This design was run with modified .lib files in place of the original ASAP7 PDK's. Gate delays, capacitances and power were changed (see the excerpt below), so these are not the results of the original ASAP7. The PDK's .lef, .gds and wire RC files are unchanged.

[config.mk]
export PLATFORM = asap7
export DESIGN_NAME = mips_fetch_stage
export DESIGN_NICKNAME = d
export VERILOG_FILES = /design/src/rtl/mips_pkg.sv /design/src/rtl/mips_ifid_reg.sv /design/src/rtl/mips_fetch_stage.sv
export SDC_FILE = /design/constraint.sdc
export NUM_CORES = 1
export LEC_CHECK = 0
export BUFFER_PORTS_ARGS = -buffer_cell BUFx2_ASAP7_75t_R
export CORE_MARGIN = 2.5
export CORE_UTILIZATION = 30
export CORNER = WC
export DETAILED_ROUTE_END_ITERATION = 12
export PLACE_DENSITY = 0.63
export SLEW_MARGIN = 10
export SYNTH_ARGS = -nofsm -noshare
export SYNTH_HDL_FRONTEND = slang
export SYNTH_SLANG_ARGS = --single-unit
export WC_NLDM_LIB_FILES = /design/modified/asap7sc7p5t_AO_RVT_SS_nldm_211120.lib /design/modified/asap7sc7p5t_INVBUF_RVT_SS_nldm_220122.lib /design/modified/asap7sc7p5t_OA_RVT_SS_nldm_211120.lib /design/modified/asap7sc7p5t_SIMPLE_RVT_SS_nldm_211120.lib /design/modified/asap7sc7p5t_SEQ_RVT_SS_nldm_220123.lib
[constraint.sdc]
# times in ps, capacitances in fF
create_clock -name clk -period 725 [get_ports clk]
set_clock_uncertainty 10 [all_clocks]
set_input_delay 217.5 -clock clk [delete_from_list [all_inputs] [get_ports clk]]
set_output_delay 217.5 -clock clk [all_outputs]
set_load 2 [all_outputs]
[src/rtl/mips_pkg.sv]
// Shared types and constants for the MIPS pipeline front end.
// Holds the fetch FSM encoding and the IF/ID bundle layout.
package mips_pkg;

  localparam int XLEN = 32;

  localparam logic [XLEN-1:0] NOP_INSTR_DEF = 32'h0000_0000;
  localparam logic [XLEN-1:0] RESET_PC_DEF  = 32'h0000_0000;

  typedef enum logic [1:0] {
    FETCH,
    WAIT,
    HOLD
  } fetch_state_t;

  typedef struct packed {
    logic [XLEN-1:0] instr;
    logic [XLEN-1:0] pc_plus4;
    logic            valid;
  } if_id_t;

  function automatic logic [XLEN-1:0] word_align(
    input logic [XLEN-1:0] a
  );
    return {a[XLEN-1:2], 2'b00};
  endfunction

endpackage

[src/rtl/mips_ifid_reg.sv]
// IF/ID pipeline register.
// Flush beats stall, stall beats load; idle cycles become bubbles.
module mips_ifid_reg
  import mips_pkg::*;
#(
  parameter logic [XLEN-1:0] NOP_INSTR = NOP_INSTR_DEF
) (
  input  logic            clk,
  input  logic            rst_n,
  input  logic            flush_i,
  input  logic            stall_i,
  input  logic            load_i,
  input  logic [XLEN-1:0] instr_i,
  input  logic [XLEN-1:0] pc_plus4_i,
  output if_id_t          ifid_o
);

  if_id_t ifid_q, ifid_d;

  always_comb begin
    ifid_d = ifid_q;
    priority case (1'b1)
      flush_i: begin
        ifid_d.valid = 1'b0;
        ifid_d.instr = NOP_INSTR;
      end
      stall_i: begin
        ifid_d = ifid_q;
      end
      load_i: begin
        ifid_d.instr    = instr_i;
        ifid_d.pc_plus4 = pc_plus4_i;
        ifid_d.valid    = 1'b1;
      end
      default: begin
        ifid_d.valid = 1'b0;
        ifid_d.instr = NOP_INSTR;
      end
    endcase
  end

  always_ff @(posedge clk or negedge rst_n) begin
    if (!rst_n) begin
      ifid_q.instr    <= NOP_INSTR;
      ifid_q.pc_plus4 <= '0;
      ifid_q.valid    <= 1'b0;
    end else begin
      ifid_q <= ifid_d;
    end
  end

  assign ifid_o = ifid_q;

endmodule

[src/rtl/mips_fetch_stage.sv]
// Instruction fetch: owns the PC, keeps one imem read in flight,
// and feeds the IF/ID register under stall and redirect control.
module mips_fetch_stage
  import mips_pkg::*;
#(
  parameter logic [XLEN-1:0] RESET_PC  = RESET_PC_DEF,
  parameter logic [XLEN-1:0] NOP_INSTR = NOP_INSTR_DEF
) (
  input  logic            clk,
  input  logic            reset,
  input  logic            stall,
  input  logic            redirect,
  input  logic [XLEN-1:0] redirect_target,
  output logic            imem_req,
  output logic [XLEN-1:0] imem_addr,
  input  logic            imem_valid,
  input  logic [XLEN-1:0] imem_rdata,
  output logic [XLEN-1:0] ifid_instr,
  output logic [XLEN-1:0] ifid_pc_plus4,
  output logic            ifid_valid
);

  fetch_state_t    state_q;
  logic [XLEN-1:0] pc_q;
  logic            squash_q;
  logic [XLEN-1:0] hold_q;

  logic [XLEN-1:0] tgt;
  logic [XLEN-1:0] pc_inc;
  logic            req;
  logic [XLEN-1:0] addr;
  logic            load;
  logic [XLEN-1:0] load_instr;
  if_id_t          ifid;

  assign tgt    = word_align(redirect_target);
  assign pc_inc = pc_q + 32'd4;

  // A fresh response with no stall chains straight into the next read.
  always_comb begin
    req        = 1'b0;
    addr       = pc_q;
    load       = 1'b0;
    load_instr = imem_rdata;
    unique case (state_q)
      FETCH: begin
        req = !redirect;
      end
      WAIT: begin
        if (imem_valid && !squash_q && !redirect && !stall) begin
          req  = 1'b1;
          addr = pc_inc;
          load = 1'b1;
        end
      end
      HOLD: begin
        if (!redirect && !stall) begin
          load       = 1'b1;
          load_instr = hold_q;
        end
      end
      default: begin
        req = 1'b0;
      end
    endcase
  end

  assign imem_req  = req && reset;
  assign imem_addr = addr;

  always_ff @(posedge clk or negedge reset) begin
    if (!reset) begin
      state_q  <= FETCH;
      pc_q     <= RESET_PC;
      squash_q <= 1'b0;
      hold_q   <= NOP_INSTR;
    end else begin
      unique case (state_q)
        FETCH: begin
          if (redirect) pc_q <= tgt;
          else state_q <= WAIT;
        end
        WAIT: begin
          if (imem_valid) begin
            if (squash_q || redirect) begin
              squash_q <= 1'b0;
              state_q  <= FETCH;
              if (redirect) pc_q <= tgt;
            end else if (!stall) begin
              pc_q <= pc_inc;
            end else begin
              hold_q  <= imem_rdata;
              state_q <= HOLD;
            end
          end else if (redirect) begin
            // The in-flight read is stale; drop it when it lands.
            pc_q     <= tgt;
            squash_q <= 1'b1;
          end
        end
        HOLD: begin
          if (redirect) begin
            pc_q    <= tgt;
            state_q <= FETCH;
          end else if (!stall) begin
            pc_q    <= pc_inc;
            state_q <= FETCH;
          end
        end
        default: begin
          state_q <= FETCH;
        end
      endcase
    end
  end

  mips_ifid_reg #(
    .NOP_INSTR (NOP_INSTR)
  ) u_ifid (
    .clk        (clk),
    .rst_n      (reset),
    .flush_i    (redirect),
    .stall_i    (stall),
    .load_i     (load),
    .instr_i    (load_instr),
    .pc_plus4_i (pc_inc),
    .ifid_o     (ifid)
  );

  assign ifid_instr    = ifid.instr;
  assign ifid_pc_plus4 = ifid.pc_plus4;
  assign ifid_valid    = ifid.valid;

endmodule

[asap7_excerpts/config.mk]
# From asap7/config.mk (excerpt)
# The design's config.mk overrides what is set with ?=.
export DONT_USE_CELLS          = *x1p*_ASAP7* *xp*_ASAP7*
export DONT_USE_CELLS          += SDF* ICG*
export IO_PLACER_H             ?= M4
export IO_PLACER_V             ?= M5
export MIN_ROUTING_LAYER       ?= M2
export MIN_CLK_ROUTING_LAYER   ?= M4
export MAX_ROUTING_LAYER       ?= M7
[asap7_excerpts/tech.lef]
# From asap7/lef/asap7_tech_1x_201209.lef (excerpt)
LAYER M1
  TYPE ROUTING ;
  DIRECTION VERTICAL ;
  PITCH 0.036 ;
  WIDTH 0.018 ;
END M1
LAYER M2
  TYPE ROUTING ;
  DIRECTION HORIZONTAL ;
  WIDTH 0.018 ;
  PITCH 0.045 0.036 ;
END M2
LAYER M3
  TYPE ROUTING ;
  DIRECTION VERTICAL ;
  PITCH 0.036 ;
  WIDTH 0.018 ;
END M3
LAYER M4
  TYPE ROUTING ;
  DIRECTION HORIZONTAL ;
  PITCH 0.048 ;
  WIDTH 0.024 ;
END M4
LAYER M5
  TYPE ROUTING ;
  DIRECTION VERTICAL ;
  PITCH 0.048 ;
  WIDTH 0.024 ;
END M5
LAYER M6
  TYPE ROUTING ;
  DIRECTION HORIZONTAL ;
  PITCH 0.064 ;
  WIDTH 0.032 ;
END M6
LAYER M7
  TYPE ROUTING ;
  DIRECTION VERTICAL ;
  PITCH 0.064 ;
  WIDTH 0.032 ;
  TYPE ROUTING ;
  DIRECTION VERTICAL ;
END M7
# From asap7/lef/asap7sc7p5t_28_R_1x_220121a.lef (excerpt)
SITE asap7sc7p5t
  CLASS CORE ;
  SIZE 0.054 BY 0.270 ;
END asap7sc7p5t
[asap7_excerpts/setRC.tcl]
# From asap7/setRC.tcl (excerpt)
# Resistance in kohm and capacitance in fF, per um of wire. Final timing uses extracted values instead.
set_layer_rc -layer M2 -resistance 4.62311E-02 -capacitance 1.84542E-01
set_layer_rc -layer M3 -resistance 3.63251E-02 -capacitance 1.53955E-01
set_layer_rc -layer M4 -resistance 2.03083E-02 -capacitance 1.89434E-01
set_layer_rc -layer M5 -resistance 1.93005E-02 -capacitance 1.71593E-01
set_layer_rc -layer M6 -resistance 1.18619E-02 -capacitance 1.76146E-01
set_layer_rc -layer M7 -resistance 1.25311E-02 -capacitance 1.47030E-01
set_wire_rc -signal -resistance 3.23151E-02 -capacitance 1.73323E-01
set_wire_rc -clock -resistance 5.13971E-02 -capacitance 1.44549E-01
[asap7_excerpts/modified/cells.lib]
/* modified .lib: these are not the original PDK's values */
/* An excerpt, not the whole library; the values are the modified ones that the flow read. It holds,
   for a selection of cell families, the type with the most instances after synthesis of run 1. It
   also covers part of the worst setup path after layout of run 1. Some of that path's arcs have
   their delay table, with only the index points near the path's slews and loads. Where several
   tables fit an arc's edges, the slowest sets its delay; tables that set no delay on this path are
   left out. The other tables are samples, cut to their first index points. Units and nominal
   conditions, the same in each file, are given once. Everything else is left out. */
/* /design/modified/asap7sc7p5t_AO_RVT_SS_nldm_211120.lib (modified) */
library (asap7sc7p5t_AO_RVT_SS_nldm_211120) {
  delay_model : table_lookup;
  capacitive_load_unit (1,ff);
  leakage_power_unit : "1pW";
  time_unit : "1ps";
  voltage_unit : "1V";
  input_threshold_pct_fall : 50;
  input_threshold_pct_rise : 50;
  nom_voltage : 0.63;
  output_threshold_pct_fall : 50;
  output_threshold_pct_rise : 50;
  slew_lower_threshold_pct_fall : 10;
  slew_lower_threshold_pct_rise : 10;
  slew_upper_threshold_pct_fall : 90;
  slew_upper_threshold_pct_rise : 90;
  lu_table_template (delay_template_7x7_x1) {
    variable_1 : input_net_transition;
    variable_2 : total_output_net_capacitance;
  }
  power_lut_template (power_template_7x7_x1) {
    variable_1 : input_transition_time;
    variable_2 : total_output_net_capacitance;
  }
  cell (AO21x1_ASAP7_75t_R) {
    area : 0.08748;
    leakage_power () {
      value : 1100.94;
    }
    pin (Y) {
      direction : output;
      function : "(A1 * A2) + (B)";
      timing () {
        related_pin : "A1";
        timing_sense : positive_unate;
        timing_type : combinational;
        cell_fall (delay_template_7x7_x1) {
          index_1 ("20, 40");
          index_2 ("0.72, 1.44, 2.88");
          values ( \
            "36.6672, 41.6513, 50.2271", \
            "43.134, 48.1493, 56.7343" \
          );
        }
      }
      internal_power () {
        related_pin : "B";
        when : "(!A1 * !A2)";
        rise_power (power_template_7x7_x1) {
          index_1 ("5, 10");
          index_2 ("0.72, 1.44");
          values ( \
            "0.0503661, 0.0520184", \
            "0.0489072, 0.0506234" \
          );
        }
      }
    }
    pin (A1) {
      direction : input;
      capacitance : 0.540231;
      rise_capacitance : 0.540231;
      fall_capacitance : 0.532413;
    }
    pin (A2) {
      direction : input;
      capacitance : 0.554665;
      rise_capacitance : 0.554415;
      fall_capacitance : 0.554665;
    }
    pin (B) {
      direction : input;
      capacitance : 0.555598;
      rise_capacitance : 0.551608;
      fall_capacitance : 0.555598;
    }
  }
}
/* /design/modified/asap7sc7p5t_INVBUF_RVT_SS_nldm_220122.lib (modified) */
library (asap7sc7p5t_INVBUF_RVT_SS_nldm_211120) {
  lu_table_template (delay_template_7x7_x1) {
    variable_1 : input_net_transition;
    variable_2 : total_output_net_capacitance;
  }
  power_lut_template (power_template_7x7_x1) {
    variable_1 : input_transition_time;
    variable_2 : total_output_net_capacitance;
  }
  cell (BUFx2_ASAP7_75t_R) {
    area : 0.0729;
    leakage_power () {
      value : 1791.61;
    }
    pin (Y) {
      direction : output;
      function : "A";
    }
    pin (A) {
      direction : input;
      capacitance : 0.501435;
      rise_capacitance : 0.501435;
      fall_capacitance : 0.501311;
    }
  }
  cell (BUFx3_ASAP7_75t_R) {
    area : 0.08748;
    pin (Y) {
      direction : output;
      function : "A";
      timing () {
        related_pin : "A";
        timing_sense : positive_unate;
        timing_type : combinational;
        cell_fall (delay_template_7x7_x1) {
          index_1 ("10, 20");
          index_2 ("1.44, 2.88, 5.76");
          values ( \
            "22.7315, 25.6439, 30.4946", \
            "25.8743, 28.7896, 33.6521" \
          );
        }
      }
    }
    pin (A) {
      direction : input;
      capacitance : 0.58183;
      rise_capacitance : 0.581779;
      fall_capacitance : 0.58183;
    }
  }
  cell (INVx1_ASAP7_75t_R) {
    area : 0.04374;
    leakage_power () {
      value : 827.375;
    }
    pin (Y) {
      direction : output;
      function : "!A";
      timing () {
        related_pin : "A";
        timing_sense : negative_unate;
        timing_type : combinational;
        cell_rise (delay_template_7x7_x1) {
          index_1 ("5, 10, 20");
          index_2 ("0.72, 1.44, 2.88");
          values ( \
            "11.9232, 17.548, 28.6544", \
            "14.0466, 19.7101, 30.8293", \
            "18.252, 24.0346, 35.1787" \
          );
        }
      }
      internal_power () {
        related_pin : "A";
        rise_power (power_template_7x7_x1) {
          index_1 ("5, 10, 20");
          index_2 ("0.72, 1.44");
          values ( \
            "0.0594446, 0.0603623", \
            "0.0577453, 0.0590533", \
            "0.0557982, 0.0567025" \
          );
        }
      }
    }
    pin (A) {
      direction : input;
      capacitance : 0.572978;
      rise_capacitance : 0.572978;
      fall_capacitance : 0.572331;
    }
  }
}
/* /design/modified/asap7sc7p5t_OA_RVT_SS_nldm_211120.lib (modified) */
library (asap7sc7p5t_OA_RVT_SS_nldm_211120) {
  lu_table_template (delay_template_7x7_x1) {
    variable_1 : input_net_transition;
    variable_2 : total_output_net_capacitance;
  }
  cell (OA21x2_ASAP7_75t_R) {
    area : 0.10206;
    leakage_power () {
      value : 1746.98;
    }
    pin (Y) {
      direction : output;
      function : "(A1 * B) + (A2 * B)";
      timing () {
        related_pin : "A1";
        timing_sense : positive_unate;
        timing_type : combinational;
        cell_rise (delay_template_7x7_x1) {
          index_1 ("5, 10");
          index_2 ("1.44, 2.88, 5.76");
          values ( \
            "25.3657, 30.2396, 38.7463", \
            "26.6519, 31.5324, 40.042" \
          );
        }
      }
    }
    pin (A1) {
      direction : input;
      capacitance : 0.477095;
      rise_capacitance : 0.472748;
      fall_capacitance : 0.477095;
    }
    pin (A2) {
      direction : input;
      capacitance : 0.504919;
      rise_capacitance : 0.504919;
      fall_capacitance : 0.504195;
    }
    pin (B) {
      direction : input;
      capacitance : 0.494395;
      rise_capacitance : 0.494395;
      fall_capacitance : 0.488759;
    }
  }
}
/* /design/modified/asap7sc7p5t_SIMPLE_RVT_SS_nldm_211120.lib (modified) */
library (asap7sc7p5t_SIMPLE_RVT_SS_nldm_211120) {
  lu_table_template (delay_template_7x7_x1) {
    variable_1 : input_net_transition;
    variable_2 : total_output_net_capacitance;
  }
  cell (AND3x1_ASAP7_75t_R) {
    area : 0.08748;
    leakage_power () {
      value : 1432.41;
    }
    pin (Y) {
      direction : output;
      function : "(A * B * C)";
      timing () {
        related_pin : "A";
        timing_sense : positive_unate;
        timing_type : combinational;
        cell_rise (delay_template_7x7_x1) {
          index_1 ("5, 10, 20");
          index_2 ("0.72, 1.44");
          values ( \
            "35.5993, 42.0753", \
            "36.9431, 43.3809", \
            "40.0233, 46.4801" \
          );
        }
      }
    }
    pin (A) {
      direction : input;
      capacitance : 0.499288;
      rise_capacitance : 0.497812;
      fall_capacitance : 0.499288;
    }
    pin (B) {
      direction : input;
      capacitance : 0.465131;
      rise_capacitance : 0.465131;
      fall_capacitance : 0.456805;
    }
    pin (C) {
      direction : input;
      capacitance : 0.464412;
      rise_capacitance : 0.464412;
      fall_capacitance : 0.454478;
    }
  }
  cell (NAND2x1_ASAP7_75t_R) {
    area : 0.08748;
    leakage_power () {
      value : 703.731;
    }
    pin (Y) {
      direction : output;
      function : "(!A) + (!B)";
      timing () {
        related_pin : "A";
        timing_sense : negative_unate;
        timing_type : combinational;
        cell_rise (delay_template_7x7_x1) {
          index_1 ("5, 10");
          index_2 ("0.72, 1.44, 2.88");
          values ( \
            "14.4924, 19.0877, 28.0847", \
            "16.0842, 20.719, 29.7534" \
          );
        }
      }
    }
    pin (A) {
      direction : input;
      capacitance : 0.952646;
      rise_capacitance : 0.952646;
      fall_capacitance : 0.919193;
    }
    pin (B) {
      direction : input;
      capacitance : 0.952177;
      rise_capacitance : 0.952083;
      fall_capacitance : 0.952177;
    }
  }
  cell (NOR2x1_ASAP7_75t_R) {
    area : 0.08748;
    leakage_power () {
      value : 1366.06;
    }
    pin (Y) {
      direction : output;
      function : "(!A * !B)";
      timing () {
        related_pin : "A";
        timing_sense : negative_unate;
        timing_type : combinational;
        cell_rise (delay_template_7x7_x1) {
          index_1 ("5, 10, 20");
          index_2 ("0.72, 1.44, 2.88");
          values ( \
            "11.2952, 15.0618, 22.5127", \
            "12.6172, 16.4117, 23.8933", \
            "14.9058, 18.7287, 26.2557" \
          );
        }
      }
    }
    pin (A) {
      direction : input;
      capacitance : 0.987215;
      rise_capacitance : 0.958747;
      fall_capacitance : 0.987215;
    }
    pin (B) {
      direction : input;
      capacitance : 1.00344;
      rise_capacitance : 1.00344;
      fall_capacitance : 1.00163;
    }
  }
  cell (OR3x1_ASAP7_75t_R) {
    area : 0.08748;
    leakage_power () {
      value : 1430.07;
    }
    pin (Y) {
      direction : output;
      function : "(A) + (B) + (C)";
    }
    pin (A) {
      direction : input;
      capacitance : 0.42836;
      rise_capacitance : 0.42836;
      fall_capacitance : 0.427782;
    }
    pin (B) {
      direction : input;
      capacitance : 0.398504;
      rise_capacitance : 0.393361;
      fall_capacitance : 0.398504;
    }
    pin (C) {
      direction : input;
      capacitance : 0.398911;
      rise_capacitance : 0.391942;
      fall_capacitance : 0.398911;
    }
  }
  cell (OR5x1_ASAP7_75t_R) {
    area : 0.11664;
    pin (Y) {
      direction : output;
      function : "(A) + (B) + (C) + (D) + (E)";
      timing () {
        related_pin : "A";
        timing_sense : positive_unate;
        timing_type : combinational;
        cell_fall (delay_template_7x7_x1) {
          index_1 ("40, 80");
          index_2 ("0.72, 1.44, 2.88");
          values ( \
            "72.1517, 79.9938, 92.4186", \
            "82.9667, 90.8333, 103.259" \
          );
        }
      }
    }
    pin (A) {
      direction : input;
      capacitance : 0.376785;
      rise_capacitance : 0.376785;
      fall_capacitance : 0.375161;
    }
    pin (B) {
      direction : input;
      capacitance : 0.339096;
      rise_capacitance : 0.334232;
      fall_capacitance : 0.339096;
    }
    pin (C) {
      direction : input;
      capacitance : 0.337891;
      rise_capacitance : 0.331559;
      fall_capacitance : 0.337891;
    }
    pin (D) {
      direction : input;
      capacitance : 0.33889;
      rise_capacitance : 0.331431;
      fall_capacitance : 0.33889;
    }
    pin (E) {
      direction : input;
      capacitance : 0.367903;
      rise_capacitance : 0.359673;
      fall_capacitance : 0.367903;
    }
  }
  cell (TIEHIx1_ASAP7_75t_R) {
    area : 0.04374;
    leakage_power () {
      value : 0.857675;
    }
    pin (H) {
      direction : output;
      function : "1";
    }
  }
  cell (XNOR2x1_ASAP7_75t_R) {
    area : 0.17496;
    pin (Y) {
      direction : output;
      function : "(A * B) + (!A * !B)";
      timing () {
        related_pin : "B";
        timing_sense : positive_unate;
        timing_type : combinational;
        when : "A";
        cell_fall (delay_template_7x7_x1) {
          index_1 ("20, 40, 80");
          index_2 ("0.72, 1.44, 2.88");
          values ( \
            "33.7997, 37.8985, 45.3317", \
            "41.0666, 45.1273, 52.5623", \
            "51.4033, 55.5668, 63.2063" \
          );
        }
      }
    }
    pin (A) {
      direction : input;
      capacitance : 1.15627;
      rise_capacitance : 1.14635;
      fall_capacitance : 1.15627;
    }
    pin (B) {
      direction : input;
      capacitance : 1.16359;
      rise_capacitance : 1.15881;
      fall_capacitance : 1.16359;
    }
  }
  cell (XNOR2x2_ASAP7_75t_R) {
    area : 0.16038;
    leakage_power () {
      value : 2361.57;
    }
    pin (Y) {
      direction : output;
      function : "(A * B) + (!A * !B)";
    }
    pin (A) {
      direction : input;
      capacitance : 0.748819;
      rise_capacitance : 0.748143;
      fall_capacitance : 0.748819;
    }
    pin (B) {
      direction : input;
      capacitance : 0.712797;
      rise_capacitance : 0.712797;
      fall_capacitance : 0.642128;
    }
  }
}
/* /design/modified/asap7sc7p5t_SEQ_RVT_SS_nldm_220123.lib (modified) */
library (asap7sc7p5t_SEQ_RVT_SS_nldm_220123) {
  lu_table_template (delay_template_7x7) {
    variable_1 : input_net_transition;
    variable_2 : total_output_net_capacitance;
  }
  power_lut_template (passive_power_template_7x1) {
    variable_1 : input_transition_time;
  }
  cell (DFFASRHQNx1_ASAP7_75t_R) {
    area : 0.37908;
    leakage_power () {
      value : 4484.92;
    }
    pin (QN) {
      direction : output;
      function : "IQN";
      timing () {
        related_pin : "CLK";
        timing_sense : non_unate;
        timing_type : rising_edge;
        cell_fall (delay_template_7x7) {
          index_1 ("10, 20, 40");
          index_2 ("0.72, 1.44, 2.88, 5.76");
          values ( \
            "94.504, 105.284, 121.612, 145.229", \
            "98.7609, 109.514, 125.848, 149.475", \
            "106.702, 117.454, 133.799, 157.41" \
          );
        }
      }
    }
    pin (CLK) {
      direction : input;
      capacitance : 0.342846;
      rise_capacitance : 0.342846;
      fall_capacitance : 0.342383;
      internal_power () {
        when : "(!D * !RESETN * !SETN * !QN)";
        rise_power (passive_power_template_7x1) {
          index_1 ("5, 10, 20");
          values ( \
            "0.152833, 0.151701, 0.149908" \
          );
        }
      }
    }
    pin (D) {
      direction : input;
      capacitance : 0.416971;
      rise_capacitance : 0.416971;
      fall_capacitance : 0.412137;
    }
    pin (RESETN) {
      direction : input;
      capacitance : 0.55618;
      rise_capacitance : 0.55618;
      fall_capacitance : 0.553842;
    }
    pin (SETN) {
      direction : input;
      capacitance : 0.810864;
      rise_capacitance : 0.810864;
      fall_capacitance : 0.810461;
    }
    ff (IQN,IQNN) {
      clear : "!SETN";
      clocked_on : "CLK";
      next_state : "!D";
      preset : "!RESETN";
    }
  }
}
Results with the modified .lib:
Cells and area after synthesis of run 1, for the excerpt's cell types
{"lib_cell": "INVx1", "n": 137, "area_um2": 5.992}
{"lib_cell": "DFFASRHQNx1", "n": 132, "area_um2": 50.039}
{"lib_cell": "AO21x1", "n": 112, "area_um2": 9.798}
{"lib_cell": "BUFx2", "n": 53, "area_um2": 3.864}
{"lib_cell": "NOR2x1", "n": 41, "area_um2": 3.587}
{"lib_cell": "AND3x1", "n": 35, "area_um2": 3.062}
{"lib_cell": "OR3x1", "n": 28, "area_um2": 2.449}
{"lib_cell": "OA21x2", "n": 20, "area_um2": 2.041}
{"lib_cell": "XNOR2x2", "n": 18, "area_um2": 2.887}
{"lib_cell": "NAND2x1", "n": 7, "area_um2": 0.612}
{"lib_cell": "XNOR2x1", "n": 6, "area_um2": 1.050}
{"lib_cell": "OR5x1", "n": 5, "area_um2": 0.583}
{"lib_cell": "BUFx3", "n": 2, "area_um2": 0.175}
{"lib_cell": "TIEHIx1", "n": 1, "area_um2": 0.044}
{"lib_cell": "types not in the excerpt (17)", "n": 141, "area_um2": 18.312}
{"lib_cell": "all cells", "n": 738, "area_um2": 104.495}

Cell delays on the worst setup path of the routed design of run 1
Extracted parasitics: loads include the wires, and delays are computed at the effective capacitance, not at the whole load.
{"block": "layout_launch", "kind": "register to output", "launch_clk_at_ps": 106.3}
{"lib_cell": "DFFASRHQNx1", "arc": "CLK to QN", "edge_in_out": "rise to fall", "wire_delay_in_ps": 0.0, "input_transition_ps": 18.7, "fanout": 2, "load_cap_fF": 1.92, "cell_delay_ps": 114.3, "out_arrival_ps": 220.5}
{"lib_cell": "OR5x1", "arc": "A to Y", "edge_in_out": "fall to fall", "wire_delay_in_ps": 0.3, "input_transition_ps": 58.3, "fanout": 2, "load_cap_fF": 1.58, "cell_delay_ps": 86.1, "out_arrival_ps": 306.9}
{"lib_cell": "OR3x2", "arc": "A to Y", "edge_in_out": "fall to fall", "wire_delay_in_ps": 0.2, "input_transition_ps": 39.9, "fanout": 4, "load_cap_fF": 3.57, "cell_delay_ps": 75.2, "out_arrival_ps": 382.3}
{"lib_cell": "BUFx6f", "arc": "A to Y", "edge_in_out": "fall to fall", "wire_delay_in_ps": 0.8, "input_transition_ps": 39.0, "fanout": 5, "load_cap_fF": 4.27, "cell_delay_ps": 31.6, "out_arrival_ps": 414.7}
{"lib_cell": "OR4x1", "arc": "C to Y", "edge_in_out": "fall to fall", "wire_delay_in_ps": 0.5, "input_transition_ps": 13.4, "fanout": 2, "load_cap_fF": 2.18, "cell_delay_ps": 76.4, "out_arrival_ps": 491.7}
{"lib_cell": "XNOR2x1", "arc": "B to Y", "edge_in_out": "fall to fall", "wire_delay_in_ps": 0.3, "input_transition_ps": 42.5, "fanout": 2, "load_cap_fF": 1.65, "cell_delay_ps": 46.8, "out_arrival_ps": 538.7}
{"lib_cell": "AO21x1", "arc": "A1 to Y", "edge_in_out": "fall to fall", "wire_delay_in_ps": 0.2, "input_transition_ps": 30.4, "fanout": 1, "load_cap_fF": 0.67, "cell_delay_ps": 39.7, "out_arrival_ps": 578.6}
{"lib_cell": "BUFx3", "arc": "A to Y", "edge_in_out": "fall to fall", "wire_delay_in_ps": 0.0, "input_transition_ps": 15.9, "fanout": 1, "load_cap_fF": 2.44, "cell_delay_ps": 26.5, "out_arrival_ps": 605.1}
{"block": "layout_path_end", "arrival_ps": 605.5, "required_time_ps": 497.5, "setup_slack_ps": -108.0}

Results with the modified .lib:
==> results.toml, run 1 <==
[finish]
area_growth_pct = 32.96
fin_area_um2 = 138.9
layout-drive-gt1-share = 0.3904
antenna_cells = 0
finalNetCount = 1183

[run_status]
status = "finished with violations"
violations = "setup timing"

[worst_setup_path]
crit_start = "pc_q[8]"
reg2reg_depth = 9
start_kind = "flop"
worstSetupPathType = "reg -> out"
crit_required_ps = 498
cp-end-kind = "output pin"
timing.rr.start = "pc_q[8]"
crit_arrival_ps = 605
reg2reg_slack_ps = 142
worst-path-max-fanout = 5
crit-reg2reg-capture = "pc_q[20]"

[cts]
cts_tree = "built"
cts_buffers = 17
clk_path_buf_depth = 2
clock_sinks = 132
clk_pin_slew_ps = 20
ctsRootBufferMaster = "BUFx4"
clock_latency_ps = 109
htreeDepth = 4
postCtsHoldBufs = 0

[sta]
rsz0062_at_grt = "yes"
fin_crit_ps = 833.0
drv_slew = 0
fin_crit_sh = 1.149
max_freq_mhz = 1201
relSlewSlack = 0.3181
fin_ws_ps = -108.0
final-setup-viol-count = 27
tightest_slew_ps = 218.2
hold_viol = 0
whs_ps = 82.76

[yosys]
yosys_register_bits = 132
syn_inst = 738
synth.distinct_cells = 31
synth_area_um2 = 104.5
synth.avg_cell_area_um2 = 0.1416
ys.warnings.count = 1
yosysSeqAreaShare = 0.4789

[floorplanning]
rows = 68
die_x_um = 23.66
num_io_pins = 167
die_area_um2 = 559.9
core_um2 = 341.1
die_h_um = 23.66
start_util = 0.3064

[drt]
drt_iter0_drc = 267
wl_m2_um = 1161
wl_per_cell_um = 2.507
vias = 8735
wl_um = 3166
wl_m3_um = 1473
wl_m4_um = 318
vias_per_cell = 6.916
drt_pass1_iterations = 4
ant_nets = 0
drc = 0

[hold_path]
hp-start = "u_ifid.ifid_o[5]"
hold-path-endpoint = "u_ifid.ifid_o[5]"
hold_depth = 1
hold_class = "reg -> reg"

[power_and_ir_drop]
p_leak_nw = 1377
power.total_mw = 0.5612
peakVddDrop_uv = 1267
p_per_area_nw_per_um2 = 4039

[grt]
grt_pass1_vias = 7675
grt_pass1_wl_um = 4611
gr-usage-all-layers = 0.06665
overflow = 0
grt_max_degree = 72

[placement]
io_buffers = 164
post-dp-hpwl_um = 2278
place_congestion = 0.5560
dpl_cell_area_um2 = 127.7

[run]
cap_violations = 0
## per-stage QoR
step                      worst slack [ps]  setup TNS, ps  instances  utilization
after floorplan                     -23.32         -382.0        869            -
after global placement              -52.50          -1211       1185       0.3744
after detailed placement            -52.43          -1216       1185       0.3744
after CTS                           -115.1          -2062       1240       0.3988
after global routing                -123.2          -2442       1263       0.4074
final                               -108.0          -2006       1263       0.4074
## cells in the mapped netlist
library cell	number	share of area
INVx1	137	0.057
DFFASRHQNx1	132	0.48
AO21x1	112	0.094
BUFx2	53	0.037
AO222x2	43	0.072
NOR2x1	41	0.034
AND3x1	35	0.029
OR3x1	28	0.023
AND2x2	27	0.023
OA21x2	20	0.020
OR4x1	18	0.018
XNOR2x2	18	0.028
AO221x1	12	0.017
OR2x2	9	0.0075
AO32x1	7	0.0078
NAND2x1	7	0.0059
OAI21x1	7	0.0078
XNOR2x1	6	0.010
OR5x1	5	0.0056
AOI21x1	4	0.0045
NOR3x1	3	0.0046
AND5x1	2	0.0022
BUFx3	2	0.0017
BUFx6f	2	0.0028
XOR2x2	2	0.0031
AND4x1	1	0.00098
AO22x1	1	0.0013
AOI22x1	1	0.0014
OA33x2	1	0.0014
OR3x2	1	0.00098
TIEHIx1	1	0.00042
## worst max-delay path: stages, from the launching register on
cell and delay, ps:
DFFASRHQNx1 114, OR5x1 86, OR3x2 75, BUFx6f 32, OR4x1 76, XNOR2x1 47, AO21x1 40, BUFx3 26
## area by class of cell
class / count / area (um^2)
Fill cell: 1721 / 202.1
Sequential cell: 132 / 50.04
Multi-Input combinational cell: 411 / 44.40
Timing Repair Buffer: 283 / 23.62
Inverter: 137 / 6.036
Tie cell: 132 / 5.774
Clock buffer: 21 / 4.330
Tap cell: 136 / 3.966
Clock inverter: 11 / 0.7727
## repair_timing
item | 4_1_cts | 5_1_grt
gates resized for setup | 48 | 28
setup buffers | 20 | 22
gates cloned | 3 | 0
pin swaps | 21 | 19
setup endpoints to repair | 31 | 30
## metal layers
layer,track usage,vias up,part of all wire
M7,0,-,0
M6,0,0,0
M5,0.02943,4,0.067
M4,0.02654,141,0.10
M3,0.1265,597,0.47
M2,0.1448,4845,0.37
M1,-,3148,-
## cell families (layout without fill, tap and decap cells)
logic type             Yosys count  in the layout  synth area share
buffers and inverters          194            452           0.09879
AND/OR/NAND/NOR                177            177            0.1550
XOR/XNOR                        26             26           0.04074
flip-flops                     132            132            0.4789
other                            1            132         0.0004186
AO/OA/AOI/OAI                  208            208            0.2262
## layout by cell type, fill, tap and decap left out, types with 21 or more instances in the layout
| master | instances |
|---|---|
| AND2x2 | 25 |
| AND3x1 | 34 |
| AO21x1 | 112 |
| AO222x2 | 43 |
| BUFx2 | 221 |
| BUFx3 | 33 |
| BUFx6f | 21 |
| DFFASRHQNx1 | 132 |
| INVx1 | 135 |
| NOR2x1 | 41 |
| OR3x1 | 28 |
| TIEHIx1 | 132 |
## registers in the layout, summed over array words and instances, names as in the netlist
name,flops
u_ifid.ifid_o,65
squash_q,1
state_q,2
hold_q,32
pc_q,32
## report_power, final
part	switching [mW]	total [mW]	internal [mW]
registers	0.0256	0.180	0.154
logic	0.115	0.217	0.101
clock network	0.0648	0.164	0.0991
## how the worst max path moves through the flow
stage | end | cells past startpoint
after floorplan | imem_addr[4] | 6
after global placement | imem_addr[4] | 7
after detailed placement | imem_addr[4] | 7
after CTS | imem_addr[26] | 7
after global routing | imem_addr[26] | 7
final | imem_addr[18] | 7
(Power assumes the default switching activity.)
==> inputs of run 2 (changes only) <==
--- a/config.mk
+++ b/config.mk
@@ -6,6 +6,7 @@
 export NUM_CORES = 1
 export LEC_CHECK = 0
 export BUFFER_PORTS_ARGS = -buffer_cell BUFx2_ASAP7_75t_R
+export CORE_ASPECT_RATIO = 0.9
 export CORE_MARGIN = 2.5
 export CORE_UTILIZATION = 30
 export CORNER = WC
Results with the modified .lib:
==> run 2 against run 1 <==
Net effect:
- routed wire length about the same
- clock power up 2%
- combinational power down 2%
- largest power group unchanged
- core utilization shrank 0.31 points
- via count fell by 0.74%
- the run still ends with setup timing unresolved
- cell count is 1.5% lower
- first-iteration DRC count up 5.2%
- clock-buffer cell count down 1
- setup slack better by 5.1 ps
- worst hold slack worse by 2.6 ps
==> results.toml, run 2 (synthesized netlist as in run 1, its figures left out) <==
[drt]
ant_nets = 0
drt_iter0_drc = 281
drt_pass1_iterations = 4
drc = 0
wl_per_cell_um = 2.546
wl_m2_um = 1194
wl_um = 3167
wl_m3_um = 1384
vias = 8670
vias_per_cell = 6.969
wl_m4_um = 368

[placement]
pre_cts_ws_ps = -64.25
place_congestion = 0.5541
io_buffers = 164
post-dp-hpwl_um = 2301

[sta]
fin_ws_ps = -102.9
final-setup-viol-count = 27
hold_viol = 0
fin_crit_ps = 827.9
rsz0062_at_grt = "yes"
fin_crit_sh = 1.142
drv_slew = 0
relSlewSlack = 0.2721
tightest_slew_ps = 232.9
max_freq_mhz = 1208

[power_and_ir_drop]
peakVddDrop_uv = 1420
p_per_area_nw_per_um2 = 4096
p_clk_frac = 0.300
pwr-share-comb = 0.380
switching_power_mw = 0.2068
switching_share = 0.3688
p_leak_nw = 1337
pwr-share-seq = 0.320
p_int_mw = 0.3527

[hold_path]
hold_depth = 1
hold_class = "reg -> reg"
hold-path-endpoint = "u_ifid.ifid_o[5]"
hp-start = "u_ifid.ifid_o[5]"

[finish]
layout-drive-gt1-share = 0.3853
antenna_cells = 0
finalNetCount = 1172
layout_common_cells = "BUFx2, INVx1, DFFASRHQNx1, TIEHIx1, AO21x1"
largest_register_ffs = 65
area_growth_pct = 31.03
layout_commonest_cell = "BUFx2"
fin_util = 0.4042

[worst_setup_path]
worstSetupPathType = "reg -> out"
worst-path-max-fanout = 8
timing.rr.start = "pc_q[11]"
crit_start = "pc_q[11]"
crit_required_ps = 498
reg2reg_slack_ps = 158
crit-reg2reg-capture = "pc_q[20]"
crit_arrival_ps = 600
reg2reg_depth = 7
start_kind = "flop"
cp-end-kind = "output pin"

[grt]
overflow = 0
grt_max_degree = 90
grt_pass1_wl_um = 4608
grt_pass1_vias = 7659
gr-usage-all-layers = 0.06673

[run_status]
violations = "setup timing"
status = "finished with violations"

[run]
cap_violations = 0

[floorplanning]
die_h_um = 22.71
core_um2 = 338.7
die_area_um2 = 560.2
rows = 64
start_util = 0.3085
die_x_um = 24.67
num_io_pins = 167

[cts]
cts_buffers = 17
clk_path_buf_depth = 2
clock_latency_ps = 108
clock_sinks = 132
cts_tree = "built"
ctsRootBufferMaster = "BUFx4"
clk_pin_slew_ps = 21
htreeDepth = 4
-- run 2: cell count changes in the layout (fill, tap and decap cells not counted), moves of 2 or more --
cell | previous run | this run
BUFx6f | 21 | 14
BUFx8 | 3 | 0
INVx3 | 10 | 7
INVx4 | 0 | 3
BUFx12f | 3 | 1
-- run 2: layout make-up --
type	instances	area, um^2
Fill cell	1699	201.8
Tap cell	128	3.732
Clock inverter	12	0.9331
Multi-Input combinational cell	411	44.40
Tie cell	132	5.774
Timing Repair Buffer	272	21.70
Clock buffer	20	4.316
Sequential cell	132	50.04
Inverter	137	6.036
-- run 2: what timing repair did --
action / CTS / global route
cloned: 2 / 0
hold buffers: 0 / 0
endpoints found under the setup margin: 31 / 30
pin swaps: 22 / 22
resized for setup: 55 / 9
setup buffers: 22 / 9
-- run 2: how the worst max path moves through the flow --
stage                     to  cells after the start
3_3_place_gp   imem_addr[20]                      8
3_5_place_dp   imem_addr[20]                      8
5_1_grt        imem_addr[20]                      7
6_report       imem_addr[20]                      7
2_1_floorplan   imem_addr[4]                      6
4_1_cts        imem_addr[20]                      7
-- run 2: worst max-delay path, stage by stage (launching register included) --
cell	delay, ps
DFFASRHQNx1	127
OR4x1	82
OR3x2	84
BUFx3	35
OR3x1	63
NOR2x1	17
XNOR2x2	58
BUFx3	26
-- run 2: power groups by stage --
stage	registers, mW	clock network, mW	logic [mW]
floorplan	0.182	0	0.134
global placement	0.181	0	0.203
detailed placement	0.181	0	0.205
CTS	0.180	0.171	0.213
global route	0.183	0.177	0.228
finish	0.179	0.168	0.213
-- run 2: stage by stage --
stage               cells  hold WS (ps)  cell area [um^2]  power, mW  setup TNS [ps]
floorplan             869         75.00             110.5     0.3155          -382.0
global placement     1181         80.38             127.7     0.3841           -1261
detailed placement   1181         81.02             127.7     0.3857           -1331
CTS                  1237         80.99             136.4     0.5638           -1946
global route         1244         77.59             136.9     0.5875           -2306
finish               1244         80.17             136.9     0.5609           -1949
-- run 2: layer usage --
| layer | up-vias | share of wire | GRT usage |
|---|---|---|---|
| M1 | 3124 | - | - |
| M2 | 4807 | 0.38 | 0.1494 |
| M3 | 595 | 0.44 | 0.1193 |
| M4 | 142 | 0.12 | 0.03022 |
| M5 | 2 | 0.069 | 0.02994 |
| M6 | 0 | 0 | 0 |
| M7 | - | 0 | 0 |
==> inputs of run 3 (changes only) <==
--- a/config.mk
+++ b/config.mk
@@ -11,7 +11,7 @@
 export CORE_UTILIZATION = 30
 export CORNER = WC
 export DETAILED_ROUTE_END_ITERATION = 12
-export PLACE_DENSITY = 0.63
+export PLACE_DENSITY = 0.61
 export SLEW_MARGIN = 10
 export SYNTH_ARGS = -nofsm -noshare
 export SYNTH_HDL_FRONTEND = slang
==> constraint.sdc (replaced) <==
# times in ps, capacitances in fF
create_clock -name clk -period 870 [get_ports clk]
set_clock_uncertainty 10 [all_clocks]
set_input_delay 261 -clock clk [delete_from_list [all_inputs] [get_ports clk]]
set_output_delay 261 -clock clk [all_outputs]
set_load 2 [all_outputs]
Results with the modified .lib:
==> run 3 against run 2 <==
Net effect:
- the run now ends clean
- clock power decreased by 22%
- power decreased by 20%
- design area decreased by 3.2%
- largest cell class unchanged
- register-to-register slack improved by 94 ps
- global-route usage decreased by 0.12 points
- routed wire length decreased by 2.3%
- critical endpoint is now imem_addr[28]
- sequential power decreased by 16%
- core utilization decreased by 1.3 points
- worst hold slack got worse by 1.1 ps
- largest power group unchanged
- first-iteration DRC count decreased by 5.0%
==> results.toml, run 3 (synthesized netlist as in run 1, its figures left out) <==
[finish]
fin_util = 0.3911
final_cells = 1205
largest_register_ffs = 65
antenna_cells = 0
layout_commonest_cell = "BUFx2"
layout_common_cells = "BUFx2, INVx1, DFFASRHQNx1, TIEHIx1, AO21x1"
fillers = 1727
regArea_um2 = 50.04
layout-drive-gt1-share = 0.3603
multi_input_area_um2 = 44.22
finalNetCount = 1133
area_growth_pct = 26.79

[placement]
post-dp-hpwl_um = 2172
place_congestion = 0.5361
io_buffers = 164
pre_cts_ws_ps = 1.308
dp_cells = 1138

[worst_setup_path]
cp-end-kind = "output pin"
start_kind = "input port"
crit_required_ps = 599
crit_arrival_ps = 595
worstSetupPathType = "in -> out"
worst-path-max-fanout = 6

[drt]
ant_nets = 0
wl_m3_um = 1345
wl_per_cell_um = 2.568
vias = 8438
wl_um = 3095
drt_iter0_drc = 267
vias_per_cell = 7.002
wl_m2_um = 1159
drc = 0
drt_pass1_iterations = 4
wl_m4_um = 342

[grt]
grt_pass1_wl_um = 4491
gr-usage-all-layers = 0.06550
grt_max_degree = 65
grt_pass1_vias = 7359
overflow = 0

[cts]
clk_pin_slew_ps = 17
cts_tree = "built"
postCtsHoldBufs = 0
htreeDepth = 4
cts_buffers = 17
ctsRootBufferMaster = "BUFx4"
clock_latency_ps = 107
clock_sinks = 132
clk_path_buf_depth = 2

[sta]
drv_slew = 0
rsz0062_at_grt = "yes"
relSlewSlack = 0.2605
tightest_slew_ps = 236.6
fin_ws_ps = 3.575
whs_ps = 79.07
hold_viol = 0
max_freq_mhz = 1154
fin_crit_ps = 866.4
fin_crit_sh = 0.9959
final-setup-viol-count = 0

[floorplanning]
num_io_pins = 167
core_um2 = 338.7
die_area_um2 = 560.2
rows = 64
die_h_um = 22.71
die_x_um = 24.67
start_util = 0.3085

[power_and_ir_drop]
p_int_mw = 0.2772
p_per_area_nw_per_um2 = 3384
switching_share = 0.3790
peakVddDrop_uv = 1526
pwr-share-comb = 0.371
switching_power_mw = 0.1699
pwr-share-seq = 0.337
p_clk_frac = 0.292
p_leak_nw = 1247

[hold_path]
hold_class = "reg -> reg"

[run]
cap_violations = 0

[run_status]
status = "finished clean"
## run 3: cell types whose count changed in the layout (fill, tap and decap cells not counted), moves of 2 or more
cell	delta
INVx1	+3
BUFx3	-13
INVx2	-2
AND2x4	-2
BUFx2	-19
AND2x2	+2
BUFx6f	-7
OR3x2	+2
## run 3: layer usage
layer | up-vias | track usage | part of all wire
M1 | 3047 | - | -
M2 | 4703 | 0.1438 | 0.37
M3 | 551 | 0.1150 | 0.43
M4 | 137 | 0.03022 | 0.11
M5 | 0 | 0.03494 | 0.080
M6 | 0 | 0 | 0
M7 | - | 0 | 0
## run 3: final timing paths
check | startpoint | endpoint | slack [ps] | depth (start not counted)
max reg2reg | state_q[0] | pc_q[13] | 252 | 5
min in group asynchronous | reset | pc_q[0] | 149 | 1
max | stall | imem_addr[28] | 4 | 8
max in group asynchronous | reset | u_ifid.ifid_o[14] | 508 | 2
min | u_ifid.ifid_o[5] | u_ifid.ifid_o[5] | 79 | 1
min reg2reg | u_ifid.ifid_o[5] | u_ifid.ifid_o[5] | 79 | 1
## run 3: per-stage QoR
step	power, mW	TNS [ps]	area, um^2
final	0.4483	0	132.5
after detailed placement	0.3162	0	124.6
after global placement	0.3147	0	124.6
after floorplan	0.2627	0	110.2
after global routing	0.4713	-62.14	132.5
after CTS	0.4512	0	131.1
## run 3: power by group through the flow
stage	Combinational [mW]	Sequential [mW]	Clock, mW
final	0.166	0.151	0.131
after global routing	0.178	0.154	0.139
after CTS	0.165	0.152	0.134
after detailed placement	0.163	0.153	0
after global placement	0.162	0.153	0
after floorplan	0.111	0.152	0
## run 3: critical path, stage by stage
cell     delay [ps]
BUFx6f           17
OR2x2            39
OR5x1            96
BUFx2            45
BUFx2            35
NOR2x1           15
XNOR2x2          56
BUFx3            28
## run 3: what timing repair did
item,4_1_cts,5_1_grt
endpoints found under the setup margin,16,18
setup buffers,20,13
gates cloned,1,1
gates resized for setup,7,16
pin swaps,12,20
## run 3: layout make-up
class                   instances  share of cell area
inverters                     137             0.04523
repair buffers                232              0.1347
well taps                     128             0.02817
tie cells                     132             0.04358
multi-input cells             412              0.3338
flip-flops and latches        132              0.3777
clock inverters                14            0.008144
clock buffers                  18             0.02872
